$ cat src/rtl/alu_defs_pkg.sv
// Function codes shared by the ALU datapath units, plus the divider state encoding.
package alu_defs_pkg;
    localparam logic [5:0] AND_CODE  = 6'b100100;
    localparam logic [5:0] OR_CODE   = 6'b100101;
    localparam logic [5:0] ADD_CODE  = 6'b100000;
    localparam logic [5:0] SUB_CODE  = 6'b100010;
    localparam logic [5:0] SLT_CODE  = 6'b101010;
    localparam logic [5:0] SRL_CODE  = 6'b000010;
    localparam logic [5:0] MUT_CODE  = 6'b011000;
    localparam logic [5:0] MFHI_CODE = 6'b010000;
    localparam logic [5:0] MFLO_CODE = 6'b010010;
    localparam logic [5:0] DIVU_CODE = 6'b011011;

    typedef enum logic [1:0] {
        IDLE = 2'd0,
        BUSY = 2'd1,
        DONE = 2'd2
    } divu_state_t;
endpackage

$ cat src/rtl/divu_unit_if.sv
// Operand/handshake/result bundle between the ALU datapath and the divider.
interface divu_unit_if #(parameter int WIDTH = 32);
    logic [WIDTH-1:0]   dataA;
    logic [WIDTH-1:0]   dataB;
    logic [5:0]         Signal;
    logic               start;
    logic               busy;
    logic               done;
    logic               div_zero;
    logic [2*WIDTH-1:0] divAns;

    modport master (output dataA, dataB, Signal, start,
                    input  busy, done, div_zero, divAns);
    modport slave  (input  dataA, dataB, Signal, start,
                    output busy, done, div_zero, divAns);
endinterface

$ cat src/rtl/divu_step.sv
// One restoring-division iteration: shift {rem, quo} left, trial-subtract the divisor, select.
module divu_step #(parameter int WIDTH = 32) (
    input  logic [WIDTH-1:0] rem,
    input  logic [WIDTH-1:0] quo,
    input  logic [WIDTH-1:0] dvsr,
    output logic [WIDTH-1:0] rem_n,
    output logic [WIDTH-1:0] quo_n
);
    logic [WIDTH:0] rem_sh;
    logic           ge;

    assign rem_sh = {rem, quo[WIDTH-1]};
    assign ge     = rem_sh >= {1'b0, dvsr};
    // When ge holds the difference is below dvsr, so WIDTH-bit arithmetic is exact.
    assign rem_n  = ge ? (rem_sh[WIDTH-1:0] - dvsr) : rem_sh[WIDTH-1:0];
    assign quo_n  = {quo[WIDTH-2:0], ge};
endmodule

$ cat src/rtl/divu_unit.sv
// Sequential radix-2 restoring unsigned divider; result {remainder, quotient} for HiLo.
module divu_unit
    import alu_defs_pkg::*;
#(
    parameter int         WIDTH     = 32,
    parameter logic [5:0] DIVU_SIG  = DIVU_CODE
) (
    input  logic        clk,
    input  logic        reset,
    divu_unit_if.slave  bus
);
    localparam int CW = $clog2(WIDTH);

    divu_state_t        state, state_n;
    logic [CW-1:0]      count;
    logic [WIDTH-1:0]   rem, quo, dvsr;
    logic [WIDTH-1:0]   rem_n, quo_n;
    logic [2*WIDTH-1:0] ans;
    logic               dz;
    logic               accept, last;

    assign accept = (state == IDLE) && bus.start && (bus.Signal == DIVU_SIG);
    assign last   = (count == CW'(WIDTH-1));

    divu_step #(.WIDTH(WIDTH)) u_step (
        .rem   (rem),
        .quo   (quo),
        .dvsr  (dvsr),
        .rem_n (rem_n),
        .quo_n (quo_n)
    );

    always_ff @(posedge clk) begin
        if (reset) state <= IDLE;
        else       state <= state_n;
    end

    always_comb begin
        state_n = state;
        case (state)
            IDLE:    if (accept) state_n = BUSY;
            BUSY:    if (last)   state_n = DONE;
            DONE:    state_n = IDLE;
            default: state_n = IDLE;
        endcase
    end

    always_ff @(posedge clk) begin
        if (reset) begin
            count <= '0;
            rem   <= '0;
            quo   <= '0;
            dvsr  <= '0;
            ans   <= '0;
            dz    <= 1'b0;
        end else if (accept) begin
            count <= '0;
            rem   <= '0;
            quo   <= bus.dataA;
            dvsr  <= bus.dataB;
            dz    <= (bus.dataB == '0);
        end else if (state == BUSY) begin
            rem   <= rem_n;
            quo   <= quo_n;
            count <= count + 1'b1;
            if (last) ans <= {rem_n, quo_n};
        end
    end

    assign bus.busy     = (state == BUSY) || (state == DONE);
    assign bus.done     = (state == DONE);
    assign bus.div_zero = dz;
    assign bus.divAns   = ans;
endmodule
$ cat src/flat_wrapper.sv
// flat-port wrapper written by rule: the top's interface ports become plain ports
module divu_unit_flat import alu_defs_pkg::*;
#(
    parameter int         WIDTH     = 32,
    parameter logic [5:0] DIVU_SIG  = DIVU_CODE
)
  (clk, reset, bus_dataA, bus_dataB, bus_Signal, bus_start, bus_busy, bus_done, bus_div_zero, bus_divAns);
  divu_unit_if #(.WIDTH(WIDTH)) bus_i ();
  input  logic clk;
  input  logic reset;
  input wire logic [$bits(bus_i.dataA)-1:0] bus_dataA;
  input wire logic [$bits(bus_i.dataB)-1:0] bus_dataB;
  input wire logic [$bits(bus_i.Signal)-1:0] bus_Signal;
  input wire logic [$bits(bus_i.start)-1:0] bus_start;
  output wire logic [$bits(bus_i.busy)-1:0] bus_busy;
  output wire logic [$bits(bus_i.done)-1:0] bus_done;
  output wire logic [$bits(bus_i.div_zero)-1:0] bus_div_zero;
  output wire logic [$bits(bus_i.divAns)-1:0] bus_divAns;
  assign bus_i.dataA = bus_dataA;
  assign bus_i.dataB = bus_dataB;
  assign bus_i.Signal = bus_Signal;
  assign bus_i.start = bus_start;
  assign bus_busy = bus_i.busy;
  assign bus_done = bus_i.done;
  assign bus_div_zero = bus_i.div_zero;
  assign bus_divAns = bus_i.divAns;
  divu_unit #(.WIDTH(WIDTH), .DIVU_SIG(DIVU_SIG)) u_core (.clk(clk), .reset(reset), .bus(bus_i));
endmodule
$ cat config.mk
export PLATFORM = asap7
export DESIGN_NAME = divu_unit_flat
export DESIGN_NICKNAME = d
export VERILOG_FILES = /design/src/rtl/alu_defs_pkg.sv /design/src/rtl/divu_unit_if.sv /design/src/rtl/divu_step.sv /design/src/rtl/divu_unit.sv /design/src/flat_wrapper.sv
export SDC_FILE = /design/constraint.sdc
export NUM_CORES = 1
export LEC_CHECK = 0
export ABC_AREA = 1
export BUFFER_PORTS_ARGS = -buffer_cell BUFx2_ASAP7_75t_R
export CAP_MARGIN = 15
export CORE_ASPECT_RATIO = 0.75
export CORE_UTILIZATION = 60
export CORNER = WC
export DETAILED_ROUTE_END_ITERATION = 16
export GPL_TIMING_DRIVEN = 0
export PLACE_DENSITY = 0.83
export SKIP_LAST_GASP = 1
export SYNTH_ARGS = -nofsm -noshare
export SYNTH_HDL_FRONTEND = slang
export SYNTH_SLANG_ARGS = --single-unit
$ cat constraint.sdc
# times in ps, capacitances in fF
create_clock -name clk -period 590 [get_ports clk]
set_clock_uncertainty 10 [all_clocks]
set_input_delay 29.5 -clock clk [delete_from_list [all_inputs] [get_ports clk]]
set_output_delay 29.5 -clock clk [all_outputs]
set_load 3 [all_outputs]
==> results.cfg <==
[cts]
path_clk_slew_ps = 28
cts.root.buffer_cell = BUFx4_ASAP7_75t_R
cts.htree.levels = 4
worst_skew_pair.late_latency_ps = 129
cts_tree = built
clockBufferDepth = 2
numCtsBuffers = 17
clock_sink_count = 168

[synthesis]
ys_seq_area_share_pct = 29.5
post_synth_inst_count = 1395
synthesis.nets = 1469
synth.yosys.warnings = 1
synthDistinctLibCells = 33
synthesis.area_um2 = 166
synthesis.area_per_instance_um2 = 0.119
postSynthRegisterBits = 168

[routing]
antenna_violating_nets_post_route = 0
route.m4.wl_um = 435
initialDrtViolationCount = 203
drt_pre_antenna_iters = 4
vias_per_cell = 7.17
wl_um = 3790
remaining_drc_errors = 0
wire_per_inst_um = 2.07
route.vias.total = 13100
wirelength_m2_um = 1510
dr_wl_m3_um = 1730

[grt]
grtUsageTotal_pct = 13.3
globalRouteOverflowTotal = 0
maximum_number_of_pins_on_one_net_before_global_route_repair = 19
first_global_vias = 12100
grt_first_pass_wirelength_um = 5960

[final_layout]
area_growth_syn_to_layout_pct = 19.9
finalNonFillerCells = 1830
layout-drive-gt1-share_pct = 40.1
n_antenna_cell = 0
final_core_utilization_pct = 72.7
filler_cell_count = 1382
nNetsFinal = 1785

[critical_path]
worst_path_arrival_time_ps = 677
worst_path_max_delay_cell = DFFHQNx1_ASAP7_75t_R
crit-reg2reg-launch = u_core.dvsr[19]
critical_path_required_ps = 681
timing.critical_path.from_type = flip-flop
path_buf_inv = 3
end_of_the_critical_path = u_core.rem[20]
critical_path_peak_fanout = 10
regToRegEndpoint = u_core.rem[20]
worst-setup-path-type = flip-flop to flip-flop
worstSetupPathDepth = 12
worstSetupStartpoint = u_core.dvsr[19]
worstRegToRegCells = 12
setup.worst_path.end_class = flip-flop
critPathTopFamily = simple AND/OR/NAND/NOR gates
critical-path-max-stage-delay_ps = 110
reg2reg_setup_slack_ps = 4
path_cells = XOR2x2, NOR2x1, NAND2x1, NOR2x1, AND2x2, AOI21x1, BUFx6f, NAND2x2, INVx4, BUFx12f, OAI21x1, AOI21x1

[floorplanning]
dieArea_um2 = 348
die_h_um = 16.4
initial_core_util_pct = 60.6
die_w_um = 21.2
design.core.area_um2 = 274
design.portCount = 140
floorplan.rows = 53

[sta]
timing.final.max_slew_violations = 0
setup_violations = 0
timing.final.crit_share_pct = 99.3
tightest_slew_ps = 119
maxSlewHeadroom_pct = 62.7
max_freq_ghz = 1.71
finalCriticalPeriod_ps = 586
hold_ws_ps = 3.48
fin_setup_tns_ps = 0
final_hold_viol_count = 0

[status]
status = finished clean

[placement]
globalplace.congestion = 0.608
hpwlAfterDp_um = 2910
numPlacedInstances = 1640
numPortBuffers = 139

[min_path]
hold_path_class = primary input to flip-flop

[pwr]
p_per_area_mw_per_mm2 = 3680
power.leakage_nw = 3040
post-layout-total-power_mw = 0.734
ir_drop_mv = 2.62

[flow_run]
cap_violations = 0
[metrics by stage]
| step | area, um^2 | worst slack [ps] |
|---|---|---|
| 3_5_place_dp | 179 | 12.3 |
| 2_1_floorplan | 166 | 65.8 |
| 6_report | 199 | 4.21 |
| 5_1_grt | 199 | -10.1 |
| 3_3_place_gp | 179 | 12.3 |
| 4_1_cts | 196 | 3.69 |
[worst reg2reg max path: stages, from the launching register on]
cell and delay, ps:
DFFHQNx1_ASAP7_75t_R 110, XOR2x2_ASAP7_75t_R 75, NOR2x1_ASAP7_75t_R 39, NAND2x1_ASAP7_75t_R 46, NOR2x1_ASAP7_75t_R 34, AND2x2_ASAP7_75t_R 45, AOI21x1_ASAP7_75t_R 23, BUFx6f_ASAP7_75t_R 35
NAND2x2_ASAP7_75t_R 26, INVx4_ASAP7_75t_R 28, BUFx12f_ASAP7_75t_R 37, OAI21x1_ASAP7_75t_R 31, AOI21x1_ASAP7_75t_R 22
[metal layers]
metal	track usage, %	up-vias	part of all wire (%)
M7	0	-	0
M6	0	0	0.13
M5	2.99	3	2.9
M4	3.60	119	11
M3	25.1	905	46
M2	33.2	6952	40
M1	-	5145	-
[worst min path at each step]
stage	startpoint	to	slack, ps	depth (start not counted)
final	bus_dataA[17]	u_core.quo[17]	3	5
after global routing	bus_dataA[14]	u_core.quo[14]	-1	5
after CTS	bus_dataA[29]	u_core.quo[29]	0.4	5
after detailed placement	bus_dataB[5]	u_core.dvsr[5]	64	2
after global placement	bus_dataB[4]	u_core.dvsr[4]	64	2
after floorplan	reset	u_core.bus.divAns[62]	33	2
[state kept, by name, indices dropped and copies added, names as in the netlist]
signal / flops
u_core.state: 2
u_core.count: 5
u_core.bus.div_zero: 1
u_core.rem: 32
u_core.dvsr: 32
u_core.bus.divAns: 64
u_core.quo: 32
[cell families (layout without fill, tap and decap cells)]
logic type / Yosys count / in the layout / synth area share, %
compound gates: 469 / 469 / 30.4
flops: 168 / 168 / 29.5
simple gates: 354 / 354 / 21.0
fa+ha+maj: 2 / 2 / 0.202
xor+xnor: 80 / 80 / 7.72
buf+inv: 322 / 651 / 11.2
[cell usage in the layout, fill, tap and decap left out, types with 32 or more instances in the layout]
| cell | instances |
|---|---|
| OAI21x1_ASAP7_75t_R | 100 |
| OA21x2_ASAP7_75t_R | 90 |
| AND2x2_ASAP7_75t_R | 45 |
| DFFHQNx1_ASAP7_75t_R | 168 |
| AO21x1_ASAP7_75t_R | 99 |
| BUFx2_ASAP7_75t_R | 376 |
| AOI21x1_ASAP7_75t_R | 126 |
| NAND3x1_ASAP7_75t_R | 41 |
| NOR2x1_ASAP7_75t_R | 99 |
| NAND2x1_ASAP7_75t_R | 127 |
| INVx1_ASAP7_75t_R | 211 |
| XOR2x2_ASAP7_75t_R | 51 |
| AO32x1_ASAP7_75t_R | 32 |
[Yosys cell counts]
master                instances  area share [%]
AND2x2_ASAP7_75t_R           45             2.4
AND3x1_ASAP7_75t_R           12            0.63
AND4x1_ASAP7_75t_R            3            0.18
AND5x1_ASAP7_75t_R            1           0.070
AO21x1_ASAP7_75t_R           99             5.2
AO32x1_ASAP7_75t_R           32             2.2
AOI21x1_ASAP7_75t_R         126             8.8
AOI22x1_ASAP7_75t_R           1           0.088
BUFx12f_ASAP7_75t_R           3            0.47
BUFx2_ASAP7_75t_R            84             3.7
BUFx3_ASAP7_75t_R            13            0.68
BUFx4f_ASAP7_75t_R            5            0.35
BUFx6f_ASAP7_75t_R            4            0.35
DFFHQNx1_ASAP7_75t_R        168              29
FAx1_ASAP7_75t_R              1            0.12
INVx1_ASAP7_75t_R           212             5.6
INVx4_ASAP7_75t_R             1           0.053
MAJx2_ASAP7_75t_R             1           0.079
NAND2x1_ASAP7_75t_R         129             6.8
NAND2x2_ASAP7_75t_R           5            0.44
NAND3x1_ASAP7_75t_R          41             4.0
NOR2x1_ASAP7_75t_R          100             5.3
NOR2x2_ASAP7_75t_R            6            0.53
NOR3x1_ASAP7_75t_R            1           0.096
OA211x2_ASAP7_75t_R          20             1.4
OA21x2_ASAP7_75t_R           90             5.5
OAI21x1_ASAP7_75t_R         100             7.0
OAI22x1_ASAP7_75t_R           1           0.088
OR2x2_ASAP7_75t_R             2            0.11
OR4x1_ASAP7_75t_R             5            0.31
OR5x1_ASAP7_75t_R             4            0.28
XNOR2x2_ASAP7_75t_R          29             2.8
XOR2x2_ASAP7_75t_R           51             4.9
[area by class of cell]
cell class | instances | area (um^2) | share of cell area, %
clock buffers | 21 | 5.12 | 2.57
well taps | 106 | 3.09 | 1.55
multi-input cells | 905 | 98.8 | 49.6
plain buffers | 109 | 9.23 | 4.63
repair buffers | 297 | 21.7 | 10.9
flip-flops and latches | 168 | 49.0 | 24.6
inverters | 213 | 9.37 | 4.70
clock inverters | 11 | 2.99 | 1.50
[what timing repair did]
item,in CTS,in global routing
setup endpoints to repair,0,60
hold endpoints to repair,73,11
setup buffers,0,28
hold buffers,119,11
resized for setup,0,5
[where the power goes]
part           switching [mW]  total, mW  internal, mW
Sequential           0.000944      0.268         0.267
Combinational           0.108      0.182        0.0712
Clock                   0.123      0.284         0.160
Power figures use the tool's default switching activity.
